$ cat src/rtl/uart_rx_ctrl_fsm_if.sv
// uart_rx_ctrl_fsm_if: line, counter, checker and strobe signals of the UART RX controller.
// master = controller side, slave = line/datapath side.
interface uart_rx_ctrl_fsm_if #(
  parameter int PRESC_W  = 5,
  parameter int BITCNT_W = 4
);
  logic                RX_IN;
  logic [PRESC_W-1:0]  Prescale;
  logic                PAR_EN;
  logic [PRESC_W-1:0]  edge_cnt;
  logic [BITCNT_W-1:0] bit_cnt;
  logic                strt_glitch;
  logic                par_err;
  logic                stp_err;
  logic                enable;
  logic                cnt_clr;
  logic                data_samp_en;
  logic                strt_chk_en;
  logic                deser_en;
  logic                par_chk_en;
  logic                stp_chk_en;
  logic                data_valid;
  logic                frame_err;
  logic                busy;

  modport master (
    input  RX_IN, Prescale, PAR_EN, edge_cnt, bit_cnt,
    input  strt_glitch, par_err, stp_err,
    output enable, cnt_clr, data_samp_en,
    output strt_chk_en, deser_en, par_chk_en, stp_chk_en,
    output data_valid, frame_err, busy
  );

  modport slave (
    output RX_IN, Prescale, PAR_EN, edge_cnt, bit_cnt,
    output strt_glitch, par_err, stp_err,
    input  enable, cnt_clr, data_samp_en,
    input  strt_chk_en, deser_en, par_chk_en, stp_chk_en,
    input  data_valid, frame_err, busy
  );
endinterface

$ cat src/rtl/uart_rx_ctrl_fsm.sv
// uart_rx_ctrl_fsm: UART receiver frame sequencer (start, data, parity, stop).
// Define UART_RX_PARITY_EN to build the optional parity-bit state.
module uart_rx_ctrl_fsm #(
  parameter int DATA_WIDTH = 8,
  parameter int PRESC_W    = 5,
  parameter int BITCNT_W   = 4
) (
  input logic CLK,
  input logic RST,
  uart_rx_ctrl_fsm_if.master bus
);

  typedef enum logic [2:0] {
    IDLE,
    START,
    DATA,
`ifdef UART_RX_PARITY_EN
    PARITY,
`endif
    STOP
  } state_t;

  state_t state_q, state_d;
  logic   last, data_last;
  logic   par_err_q, data_valid_q, frame_err_q;
  logic   enable, cnt_clr, samp;
  logic   strt_chk, deser, par_chk, stp_chk;

`ifdef UART_RX_PARITY_EN
  logic par_q;
`else
  logic unused_par;
  assign unused_par = ^{bus.PAR_EN, bus.par_err};
`endif

  assign last      = bus.edge_cnt == (bus.Prescale - PRESC_W'(1));
  assign data_last = bus.bit_cnt == BITCNT_W'(DATA_WIDTH);

  always_comb begin
    state_d  = state_q;
    enable   = 1'b1;
    samp     = 1'b1;
    cnt_clr  = 1'b0;
    strt_chk = 1'b0;
    deser    = 1'b0;
    par_chk  = 1'b0;
    stp_chk  = 1'b0;
    unique case (state_q)
      IDLE: begin
        enable  = 1'b0;
        samp    = 1'b0;
        cnt_clr = 1'b1;
        if (!bus.RX_IN) state_d = START;
      end
      START: begin
        strt_chk = last;
        if (last) state_d = bus.strt_glitch ? IDLE : DATA;
      end
      DATA: begin
        deser = last;
        if (last && data_last) begin
`ifdef UART_RX_PARITY_EN
          state_d = par_q ? PARITY : STOP;
`else
          state_d = STOP;
`endif
        end
      end
`ifdef UART_RX_PARITY_EN
      PARITY: begin
        par_chk = last;
        if (last) state_d = STOP;
      end
`endif
      STOP: begin
        stp_chk = last;
        if (last) begin
          // a low line here is the next start bit: restart counters now
          if (!bus.RX_IN) begin
            state_d = START;
            cnt_clr = 1'b1;
          end else begin
            state_d = IDLE;
          end
        end
      end
      default: begin
        state_d = IDLE;
        enable  = 1'b0;
        samp    = 1'b0;
        cnt_clr = 1'b1;
      end
    endcase
  end

  always_ff @(posedge CLK) begin
    if (RST) begin
      state_q      <= IDLE;
      par_err_q    <= 1'b0;
      data_valid_q <= 1'b0;
      frame_err_q  <= 1'b0;
`ifdef UART_RX_PARITY_EN
      par_q        <= 1'b0;
`endif
    end else begin
      state_q      <= state_d;
      data_valid_q <= 1'b0;
      frame_err_q  <= 1'b0;
      if (state_q == IDLE && !bus.RX_IN) begin
        par_err_q <= 1'b0;
`ifdef UART_RX_PARITY_EN
        par_q     <= bus.PAR_EN;
`endif
      end
`ifdef UART_RX_PARITY_EN
      if (state_q == PARITY && last) par_err_q <= bus.par_err;
`endif
      if (state_q == STOP && last) begin
        data_valid_q <= ~(par_err_q | bus.stp_err);
        frame_err_q  <= par_err_q | bus.stp_err;
      end
    end
  end

  assign bus.enable       = enable;
  assign bus.cnt_clr      = cnt_clr;
  assign bus.data_samp_en = samp;
  assign bus.strt_chk_en  = strt_chk;
  assign bus.deser_en     = deser;
  assign bus.par_chk_en   = par_chk;
  assign bus.stp_chk_en   = stp_chk;
  assign bus.data_valid   = data_valid_q;
  assign bus.frame_err    = frame_err_q;
  assign bus.busy         = state_q != IDLE;

endmodule

$ cat src/flat_wrapper.sv
// flat-port wrapper written by rule: the top's interface ports become plain ports
module uart_rx_ctrl_fsm_flat 
#(
  parameter int DATA_WIDTH = 8,
  parameter int PRESC_W    = 5,
  parameter int BITCNT_W   = 4
)
  (CLK, RST, bus_RX_IN, bus_Prescale, bus_PAR_EN, bus_edge_cnt, bus_bit_cnt, bus_strt_glitch, bus_par_err, bus_stp_err, bus_enable, bus_cnt_clr, bus_data_samp_en, bus_strt_chk_en, bus_deser_en, bus_par_chk_en, bus_stp_chk_en, bus_data_valid, bus_frame_err, bus_busy);
  uart_rx_ctrl_fsm_if #(.PRESC_W(PRESC_W), .BITCNT_W(BITCNT_W)) bus_i ();
  input logic CLK;
  input logic RST;
  input wire logic [$bits(bus_i.RX_IN)-1:0] bus_RX_IN;
  input wire logic [$bits(bus_i.Prescale)-1:0] bus_Prescale;
  input wire logic [$bits(bus_i.PAR_EN)-1:0] bus_PAR_EN;
  input wire logic [$bits(bus_i.edge_cnt)-1:0] bus_edge_cnt;
  input wire logic [$bits(bus_i.bit_cnt)-1:0] bus_bit_cnt;
  input wire logic [$bits(bus_i.strt_glitch)-1:0] bus_strt_glitch;
  input wire logic [$bits(bus_i.par_err)-1:0] bus_par_err;
  input wire logic [$bits(bus_i.stp_err)-1:0] bus_stp_err;
  output wire logic [$bits(bus_i.enable)-1:0] bus_enable;
  output wire logic [$bits(bus_i.cnt_clr)-1:0] bus_cnt_clr;
  output wire logic [$bits(bus_i.data_samp_en)-1:0] bus_data_samp_en;
  output wire logic [$bits(bus_i.strt_chk_en)-1:0] bus_strt_chk_en;
  output wire logic [$bits(bus_i.deser_en)-1:0] bus_deser_en;
  output wire logic [$bits(bus_i.par_chk_en)-1:0] bus_par_chk_en;
  output wire logic [$bits(bus_i.stp_chk_en)-1:0] bus_stp_chk_en;
  output wire logic [$bits(bus_i.data_valid)-1:0] bus_data_valid;
  output wire logic [$bits(bus_i.frame_err)-1:0] bus_frame_err;
  output wire logic [$bits(bus_i.busy)-1:0] bus_busy;
  assign bus_i.RX_IN = bus_RX_IN;
  assign bus_i.Prescale = bus_Prescale;
  assign bus_i.PAR_EN = bus_PAR_EN;
  assign bus_i.edge_cnt = bus_edge_cnt;
  assign bus_i.bit_cnt = bus_bit_cnt;
  assign bus_i.strt_glitch = bus_strt_glitch;
  assign bus_i.par_err = bus_par_err;
  assign bus_i.stp_err = bus_stp_err;
  assign bus_enable = bus_i.enable;
  assign bus_cnt_clr = bus_i.cnt_clr;
  assign bus_data_samp_en = bus_i.data_samp_en;
  assign bus_strt_chk_en = bus_i.strt_chk_en;
  assign bus_deser_en = bus_i.deser_en;
  assign bus_par_chk_en = bus_i.par_chk_en;
  assign bus_stp_chk_en = bus_i.stp_chk_en;
  assign bus_data_valid = bus_i.data_valid;
  assign bus_frame_err = bus_i.frame_err;
  assign bus_busy = bus_i.busy;
  uart_rx_ctrl_fsm #(.DATA_WIDTH(DATA_WIDTH), .PRESC_W(PRESC_W), .BITCNT_W(BITCNT_W)) u_core (.CLK(CLK), .RST(RST), .bus(bus_i));
endmodule
$ cat config.mk
export PLATFORM = asap7
export DESIGN_NAME = uart_rx_ctrl_fsm_flat
export DESIGN_NICKNAME = d
export VERILOG_FILES = /design/src/rtl/uart_rx_ctrl_fsm_if.sv /design/src/rtl/uart_rx_ctrl_fsm.sv /design/src/flat_wrapper.sv
export SDC_FILE = /design/constraint.sdc
export NUM_CORES = 1
export LEC_CHECK = 0
export CAP_MARGIN = 20
export CORE_AREA = 3 3 7.1 7.3
export CORNER = TC
export CTS_CLUSTER_DIAMETER = 15
export CTS_CLUSTER_SIZE = 8
export DETAILED_ROUTE_END_ITERATION = 8
export DIE_AREA = 0 0 10.1 10.3
export DONT_BUFFER_PORTS = 1
export GPL_TIMING_DRIVEN = 0
export SLEW_MARGIN = 20
export SYNTH_ARGS = -nofsm -noshare
export SYNTH_HDL_FRONTEND = slang
export SYNTH_SLANG_ARGS = --single-unit
$ cat constraint.sdc
# times in ps, capacitances in fF
create_clock -name CLK -period 830 [get_ports CLK]
set_clock_uncertainty 15 [all_clocks]
set_input_delay 166 -clock CLK [delete_from_list [all_inputs] [get_ports CLK]]
set_output_delay 166 -clock CLK [all_outputs]
set_load 5 [all_outputs]
; ---- Word level (Yosys, flattened, before mapping)
; Cells that the tools add are included.
[totals]
register_bits = 5
inputBits = 21
out_inout_bits = 10
[classes]
add_sub_neg = 1
n_eq_ne = 9
n_mux = 14
bitwise_logic = 2
reduce_logical = 8
[ops]
columns = op, count
row1 = two-way mux 3 bit, 4
row2 = one-hot mux 3 bit (4 select lines), 1
row3 = two-way mux 1 bit, 7
row4 = "== test 3 x 2 -> 1 bit, second input constant", 2
row5 = "inequality test 2 x 1 -> 1 bit, second input constant", 3
row6 = == test 5 bit, 1
row7 = "subtractor 5 x 1 -> 5 bit, second input constant", 1
row8 = "== test 4 bit, second input constant", 1
row9 = AND reduction 4 bit, 1
row10 = OR reduction 2 bit, 2
row11 = "== test 3 x 1 -> 1 bit, second input constant", 1
row12 = logical NOT 3 bit, 1
row13 = nonzero test 3 bit, 1
row14 = OR reduction 3 bit, 1
row15 = logical AND 1 bit, 2
row16 = two-way mux 2 bit, 1
row17 = "inequality test 2 bit, second input constant", 1
row18 = inverter 1 bit, 2
row19 = one-hot mux 1 bit (2 select lines), 1

; ---- Longest topological paths before layout
; Gate-level depths: netlist of the first run.
[logic_depth]
word_depth = 5
ltp_mapped = 6

; ---- Least setup slack after synthesis of the first run
; OpenSTA, ideal clock, no wires.
[synth_path]
path_kind = input to output
startpoint = in bus_Prescale[2]
endpoint = out bus_cnt_clr
t_arrival_ps = 362.8
slack_ps = 286.2
cell_stages = 6
path_cell_list = OR3x1 OR4x1 OA211x2 AO211x2 NOR2x2 AO22x2
[synth_via]
elab_chain_cells = 4
[synth_lines]
columns = item, line_no
row1 = from (decl), flat_wrapper.sv:13  ; input wire logic [$bits(bus_i.Prescale)-1:0] bus_Prescale;
row2 = subtractor 5 x 1 -> 5 bit, uart_rx_ctrl_fsm.sv:36  ; assign last = bus.edge_cnt == (bus.Prescale - PRESC_W'(1));
row3 = == test 5 bit, uart_rx_ctrl_fsm.sv:36
row4 = two-way mux 1 bit, uart_rx_ctrl_fsm.sv:77  ; if (last) begin
row5 = one-hot mux 1 bit (2 select lines), uart_rx_ctrl_fsm.sv:48  ; unique case (state_q)
row6 = to (decl), flat_wrapper.sv:21  ; output wire logic [$bits(bus_i.cnt_clr)-1:0] bus_cnt_clr;
; Every way passes these cells.

; ---- Worst setup path in the final report of the first run
; Same ends and word-level chain as after synthesis.

==> results.py, run 1 <==
metrics = {
    "finish": {
        "final_cells": 89,
        "nNetsFinal": 82,
        "final_util_pct": 43.7,
        "multi_input_area_sq_um": 4.04,
        "n_antenna_cell": 0,
        "final.fill_count": 103,
        "ff_latch_area_sq_um": 1.17,
        "syn2layout_area_growth_pct": 18.0,
        "final_area_sq_um": 7.17,
        "drive_gt1_share_pct": 30.5,
    },
    "placement": {
        "dp_hpwl_um": 158,
        "dp_slack_ps": 276,
        "dpl-instance-area_sq_um": 6.95,
        "gp_congestion": 0.454,
        "port_buffers": 0,
        "post-place-cells": 86,
    },
    "timing": {
        "slew_viol_final": 0,
        "setup_slack_ps": 278,
        "hold_viol": 0,
        "whs_ps": 85.9,
        "grt_setup_unrepaired": "false",
        "post-route-period-util_pct": 66.5,
        "post-route-min-period_ps": 552,
        "max_freq_mhz": 1810,
        "slew_headroom_pct": 78.7,
        "worst_pin_slew_ps": 68.2,
        "fin_setup_tns_ps": 0,
        "setup_violations": 0,
    },
    "synthesis": {
        "yosys_warnings": 1,
        "yosys-top-cells-area": "DFFHQNx1, INVx1, NAND2x1",
        "synth_top_area_share_pct": 19.2,
        "yosysUniqueCellTypes": 25,
        "seq_area_frac_synth_pct": 19.2,
        "synth-seq-cells": 4,
        "syn-cell-area_sq_um": 6.08,
        "synthAdderAreaFrac_pct": 0,
        "postSynthCellCount": 56,
        "synth-xor-area-share_pct": 11.0,
        "yosys.area.top_type": "DFFHQNx1",
        "syn-num-nets": 77,
        "synthSimpleGateAreaFrac_pct": 34.5,
        "synth_comb_area_leader": "simple AND/OR/NAND/NOR gates",
        "synth_compound_area_share_pct": 20.9,
        "synth.avg_cell_area_sq_um": 0.109,
    },
    "setup_path": {
        "cp_num_buf_inv": 0,
        "critical_path.top_delay_family": "compound AO/OA/AOI/OAI gates",
        "endpoint_kind": "primary output",
        "arrival_ps": 371,
        "crit_type": "in2out",
        "critPathMaxFanout": 4,
        "cp-start-kind": "input pin",
        "worstPathRequired_ps": 649,
        "crit_chain": "OR3x1 -> OR4x1 -> OA211x2 -> AO211x2 -> NOR2x2 -> AO22x2",
        "max_stage_delay_ps": 41,
        "slowest_stage": "AO22x2",
    },
    "floorplanning": {
        "pin_count": 31,
        "start_util_pct": 37.1,
        "num_rows": 15,
        "die_w_um": 10.1,
        "core_area_sq_um": 16.4,
        "dieHeight_um": 10.3,
        "die_area_sq_um": 104,
    },
    "global_routing": {
        "grt_pass1_vias": 487,
        "grt_pass1_wl_um": 240,
        "track_usage_pct": 2.03,
        "grt_max_degree": 8,
        "grt-ovfl-total": 0,
    },
    "routing": {
        "wl_um": 167,
        "final_antenna_net_count": 0,
        "wl_per_cell_um": 1.88,
        "vias_per_cell": 5.16,
        "vias": 459,
        "drtIter0Drc": 1,
        "drc": 0,
        "dr.pass1.iters": 4,
    },
    "pwr": {
        "irDropWorstVdd_uv": 507,
        "power.density_nw_per_um2": 2320,
        "p_leak_nw": 4.98,
        "p_total_mw": 0.0167,
    },
    "clock_tree": {
        "clock_path_buffers": 2,
        "post_cts_resized": 0,
        "post-cts-setup-buffer-count": 0,
        "root_buffer": "BUFx2",
        "h-tree-depth": 1,
        "insertion_delay_ps": 35,
        "cts_tree": "done",
        "hold_buffers": 0,
        "clk_transition_reported_paths_ps": 10,
        "clock_sinks": 4,
        "numCtsBuffers": 3,
    },
    "job": {
        "max_cap_viol_count": 0,
    },
    "status": {
        "status": "completed",
    },
    "worst_hold_path": {
        "hold_path.class": "reg2reg",
    },
}
[synth_stat cells]
library cell	instances
INVx1	11
NAND2x1	5
BUFx2	4
DFFHQNx1	4
OR3x1	4
AND3x1	3
AOI21x1	3
NOR2x1	2
OA211x2	2
OR4x1	2
XNOR2x1	2
AND5x1	1
AO211x2	1
AO21x1	1
AO22x2	1
INVx2	1
NOR2x2	1
NOR3x1	1
OA21x2	1
OAI21x1	1
OR4x2	1
OR5x2	1
TIELOx1	1
XNOR2x2	1
XOR2x2	1
[state kept, by name, indices dropped and copies added, names as in the netlist]
| signal | count |
|---|---|
| u_core.bus.data_valid | 1 |
| u_core.state_q | 2 |
| u_core.bus.frame_err | 1 |
[final timing paths]
check | start | end | slack (ps) | depth (start not counted)
worst max-delay path | bus_Prescale[2] | bus_cnt_clr | 278 | 6
worst max register to register | u_core.state_q[1]$_SDFFE_PP0P_ | u_core.state_q[0]$_SDFFE_PP0P_ | 631 | 3
worst min-delay path | u_core.state_q[0]$_SDFFE_PP0P_ | u_core.state_q[0]$_SDFFE_PP0P_ | 86 | 3
worst min register to register | u_core.state_q[0]$_SDFFE_PP0P_ | u_core.state_q[0]$_SDFFE_PP0P_ | 86 | 3
[metal layers]
layer	track usage [%]	wire, um	part of all wire, %	up-vias
M1	-	-	-	188
M2	2.04	37	22	209
M3	2.55	51	31	38
M4	3.03	38	23	24
M5	3.04	39	23	0
M6	0	0	0	0
M7	0	0	0	-
[where the power goes]
group / internal [mW] / total (mW) / leakage, nW / switching, mW
registers: 0.00590 / 0.00594 / 0.885 / 0.0000439
logic: 0.00207 / 0.00480 / 3.89 / 0.00272
clock network: 0.00363 / 0.00593 / 0.205 / 0.00230
total: 0.0116 / 0.0167 / 4.98 / 0.00507
[layout by cell type (no fill, tap or decap), drive strengths merged]
| cell type | n |
|---|---|
| OA21 | 1 |
| NOR2 | 3 |
| OR3 | 4 |
| OA211 | 2 |
| AO22 | 1 |
| NOR3 | 1 |
| OR4 | 3 |
| INV | 12 |
| TIELO | 1 |
| OAI21 | 1 |
| AO211 | 1 |
| AO21 | 1 |
| NAND2 | 5 |
| XOR2 | 1 |
| OR5 | 1 |
| XNOR2 | 3 |
| DFFHQN | 4 |
| AND5 | 1 |
| BUF | 7 |
| AOI21 | 3 |
| AND3 | 3 |
[kinds of logic (layout without fill, tap and decap cells)]
family,Yosys count,count (layout)
buffers and inverters,16,19
other,1,1
AOI/OAI and AO/OA,10,10
DFF,4,4
xor gates and xnor gates,4,4
and+or+nand+nor,21,21
[cell type report]
| type | instances | area share (%) |
|---|---|---|
| tap | 30 | 12.2 |
| tie | 1 | 0.610 |
| multi-input combinational | 35 | 56.3 |
| clock buffer | 3 | 3.05 |
| buffer | 4 | 4.07 |
| inverter | 12 | 7.52 |
| sequential | 4 | 16.3 |
[tightest hold or removal path, cell delays in order, from the launching register on]
cell      delay [ps]
DFFHQNx1          46
BUFx2             27
OAI21x1            9
OA211x2           30
No activity file was read; power rests on OpenSTA's default activity.
==> inputs of run 2 (changes only) <==
--- a/config.mk
+++ b/config.mk
@@ -5,15 +5,17 @@
 export SDC_FILE = /design/constraint.sdc
 export NUM_CORES = 1
 export LEC_CHECK = 0
+export ABC_AREA = 1
 export CAP_MARGIN = 20
-export CORE_AREA = 3 3 7.1 7.3
+export CORE_MARGIN = 3
+export CORE_UTILIZATION = 50
 export CORNER = TC
 export CTS_CLUSTER_DIAMETER = 15
 export CTS_CLUSTER_SIZE = 8
 export DETAILED_ROUTE_END_ITERATION = 8
-export DIE_AREA = 0 0 10.1 10.3
 export DONT_BUFFER_PORTS = 1
 export GPL_TIMING_DRIVEN = 0
+export PLACE_DENSITY = 0.68
 export SLEW_MARGIN = 20
 export SYNTH_ARGS = -nofsm -noshare
 export SYNTH_HDL_FRONTEND = slang
==> constraint.sdc (replaced) <==
# times in ps, capacitances in fF
create_clock -name CLK -period 557 [get_ports CLK]
set_clock_uncertainty 15 [all_clocks]
set_input_delay 111.4 -clock CLK [delete_from_list [all_inputs] [get_ports CLK]]
set_output_delay 111.4 -clock CLK [all_outputs]
set_load 5 [all_outputs]
==> run 2 against run 1 <==
Net effect: die area down 1.6%; synthesized cell count up 41%; register-to-register slack worse by 330 ps; design area up 33%; critical path type unchanged; critical endpoint unchanged; highest routed layer unchanged.
==> results.py, run 2 <==
metrics = {
    "synthesis": {
        "yosysMostFrequentCell": "INVx1",
        "ys.flop_type": "DFFHQNx1",
        "synthArstFlopShare_pct": 0,
        "seq_area_frac_synth_pct": 13.8,
        "synth_comb_area_leader": "simple AND/OR/NAND/NOR gates",
        "yosysUniqueCellTypes": 22,
        "yosys_warnings": 1,
        "synth.avg_cell_area_sq_um": 0.107,
        "yosys-top-cells-count": "INVx1, NAND2x1, NOR2x1, OAI21x1, XOR2x2",
        "synthAdderAreaFrac_pct": 0,
        "syn-cell-area_sq_um": 8.47,
        "synthSimpleGateAreaFrac_pct": 38.2,
        "synth_compound_area_share_pct": 18.9,
        "synth-seq-cells": 4,
        "synth-xor-area-share_pct": 15.3,
        "yosys-top-cells-area": "DFFHQNx1, XOR2x2, INVx1",
        "synth_top_area_share_pct": 13.8,
        "syn-num-nets": 100,
        "postSynthCellCount": 79,
        "yosys.area.top_type": "DFFHQNx1",
    },
    "finish": {
        "drive_gt1_share_pct": 24.4,
        "largest_register_ffs": 2,
        "final_cell_mix": "INVx1, NAND2x1, NOR2x1",
        "nNetsFinal": 105,
        "syn2layout_area_growth_pct": 12.2,
        "final.fill_count": 107,
        "layout_commonest_cell": "INVx1",
        "registers.top_by_ff_count": "u_core.state_q",
        "n_antenna_cell": 0,
        "final_area_sq_um": 9.51,
    },
    "timing": {
        "whs_ps": 54.9,
        "worst_pin_slew_ps": 101,
        "post-route-period-util_pct": 73.7,
        "setup_violations": 0,
        "fin_setup_tns_ps": 0,
        "grt_setup_unrepaired": "false",
        "slew_headroom_pct": 68.4,
        "slew_viol_final": 0,
        "post-route-min-period_ps": 410,
        "max_freq_mhz": 2440,
        "hold_viol": 0,
    },
    "setup_path": {
        "slowest_stage": "XOR2x2",
        "worstPathRequired_ps": 431,
        "cp-start-kind": "input pin",
        "critical_path.top_delay_family": "XOR/XNOR gates",
        "endpoint_kind": "primary output",
        "cp_num_buf_inv": 2,
        "crit_type": "in2out",
        "critPathMaxFanout": 4,
        "arrival_ps": 284,
        "max_stage_delay_ps": 41,
        "crit_chain": "INVx1 -> NAND2x2 -> XOR2x1 -> XOR2x2 -> INVx3 -> NOR2x2 -> NAND3x2 -> OAI21x1",
    },
    "pwr": {
        "p_total_mw": 0.0609,
        "power.density_nw_per_um2": 6410,
        "p_leak_nw": 6.42,
        "irDropWorstVdd_uv": 1700,
    },
    "floorplanning": {
        "dieHeight_um": 10.1,
        "core_area_sq_um": 15.3,
        "die_w_um": 10.1,
        "die_area_sq_um": 102,
        "num_rows": 14,
        "start_util_pct": 55.3,
        "pin_count": 31,
    },
    "routing": {
        "dr.pass1.iters": 4,
        "vias_per_cell": 5.21,
        "final_antenna_net_count": 0,
        "drc": 0,
        "wl_um": 186,
        "drtIter0Drc": 6,
        "vias": 573,
        "wl_per_cell_um": 1.69,
    },
    "clock_tree": {
        "clock_path_buffers": 2,
        "numCtsBuffers": 3,
        "root_buffer": "BUFx2",
        "insertion_delay_ps": 34,
        "cts_tree": "done",
        "post_cts_resized": 0,
        "post-cts-setup-buffer-count": 0,
        "clk_transition_reported_paths_ps": 10,
        "hold_buffers": 0,
        "h-tree-depth": 1,
        "clock_sinks": 4,
    },
    "global_routing": {
        "grt_pass1_wl_um": 279,
        "grt_pass1_vias": 561,
        "grt-ovfl-total": 0,
        "grt_max_degree": 7,
        "track_usage_pct": 2.34,
    },
    "status": {
        "status": "completed",
    },
    "placement": {
        "port_buffers": 0,
        "gp_congestion": 0.471,
        "dpl-instance-area_sq_um": 9.29,
        "dp_hpwl_um": 182,
    },
    "worst_hold_path": {
        "hold_path.class": "in2reg",
    },
    "job": {
        "max_cap_viol_count": 0,
    },
}
[run 2: path summary, 6_finish.rpt]
| check | slack [ps] | cells after the start | start | to |
|---|---|---|---|---|
| max | 147 | 8 | bus_Prescale[2] | bus_cnt_clr |
| min | 55 | 1 | RST | u_core.state_q[0]$_SDFFE_PP0P_ |
| max reg2reg | 300 | 6 | u_core.state_q[0]$_SDFFE_PP0P_ | u_core.state_q[1]$_SDFFE_PP0P_ |
| min reg2reg | 74 | 3 | u_core.state_q[1]$_SDFFE_PP0P_ | u_core.state_q[1]$_SDFFE_PP0P_ |
[run 2: cell type report]
class | count | area, sq um | area share [%]
well taps | 28 | 0.816 | 8.59
flip-flops and latches | 4 | 1.17 | 12.3
tie cells | 1 | 0.0437 | 0.460
plain buffers | 3 | 0.219 | 2.30
clock buffers | 3 | 0.219 | 2.30
multi-input cells | 51 | 6.14 | 64.6
inverters | 20 | 0.904 | 9.51
[run 2: per-stage QoR]
| step | worst slack [ps] | cells | util [%] |
|---|---|---|---|
| CTS | 145 | 110 | 62.1 |
| finish | 147 | 110 | 62.1 |
| floorplan | 154 | 79 | - |
| global placement | 145 | 107 | 60.7 |
| detailed placement | 145 | 107 | 60.7 |
| global route | 139 | 110 | 62.1 |
[run 2: worst register-to-register path, delay by kind of cell (launching register included)]
family / cells / stage delay [ps]
AOI/OAI and AO/OA: 2 / 47
and+or+nand+nor: 2 / 47
buffers and inverters: 2 / 75
DFF: 1 / 61
[run 2: kinds of logic after synthesis]
kind of cell	count (synthesis)
AOI/OAI and AO/OA	14
xor gates and xnor gates	8
buffers and inverters	23
DFF	4
other	1
and+or+nand+nor	29
[run 2: layer usage]
| layer | global-route usage (%) | vias to the layer above | routed length (um) |
|---|---|---|---|
| M7 | 0 | - | 0 |
| M6 | 0 | 0 | 0 |
| M5 | 2.50 | 0 | 33 |
| M4 | 3.08 | 15 | 50 |
| M3 | 2.47 | 47 | 47 |
| M2 | 4.12 | 270 | 55 |
| M1 | - | 241 | - |
[run 2: power by group]
| group | total, mW | internal, mW | switching (mW) |
|---|---|---|---|
| clock | 0.00875 | 0.00541 | 0.00335 |
| combinational | 0.0398 | 0.0125 | 0.0273 |
| sequential | 0.0123 | 0.0110 | 0.00132 |
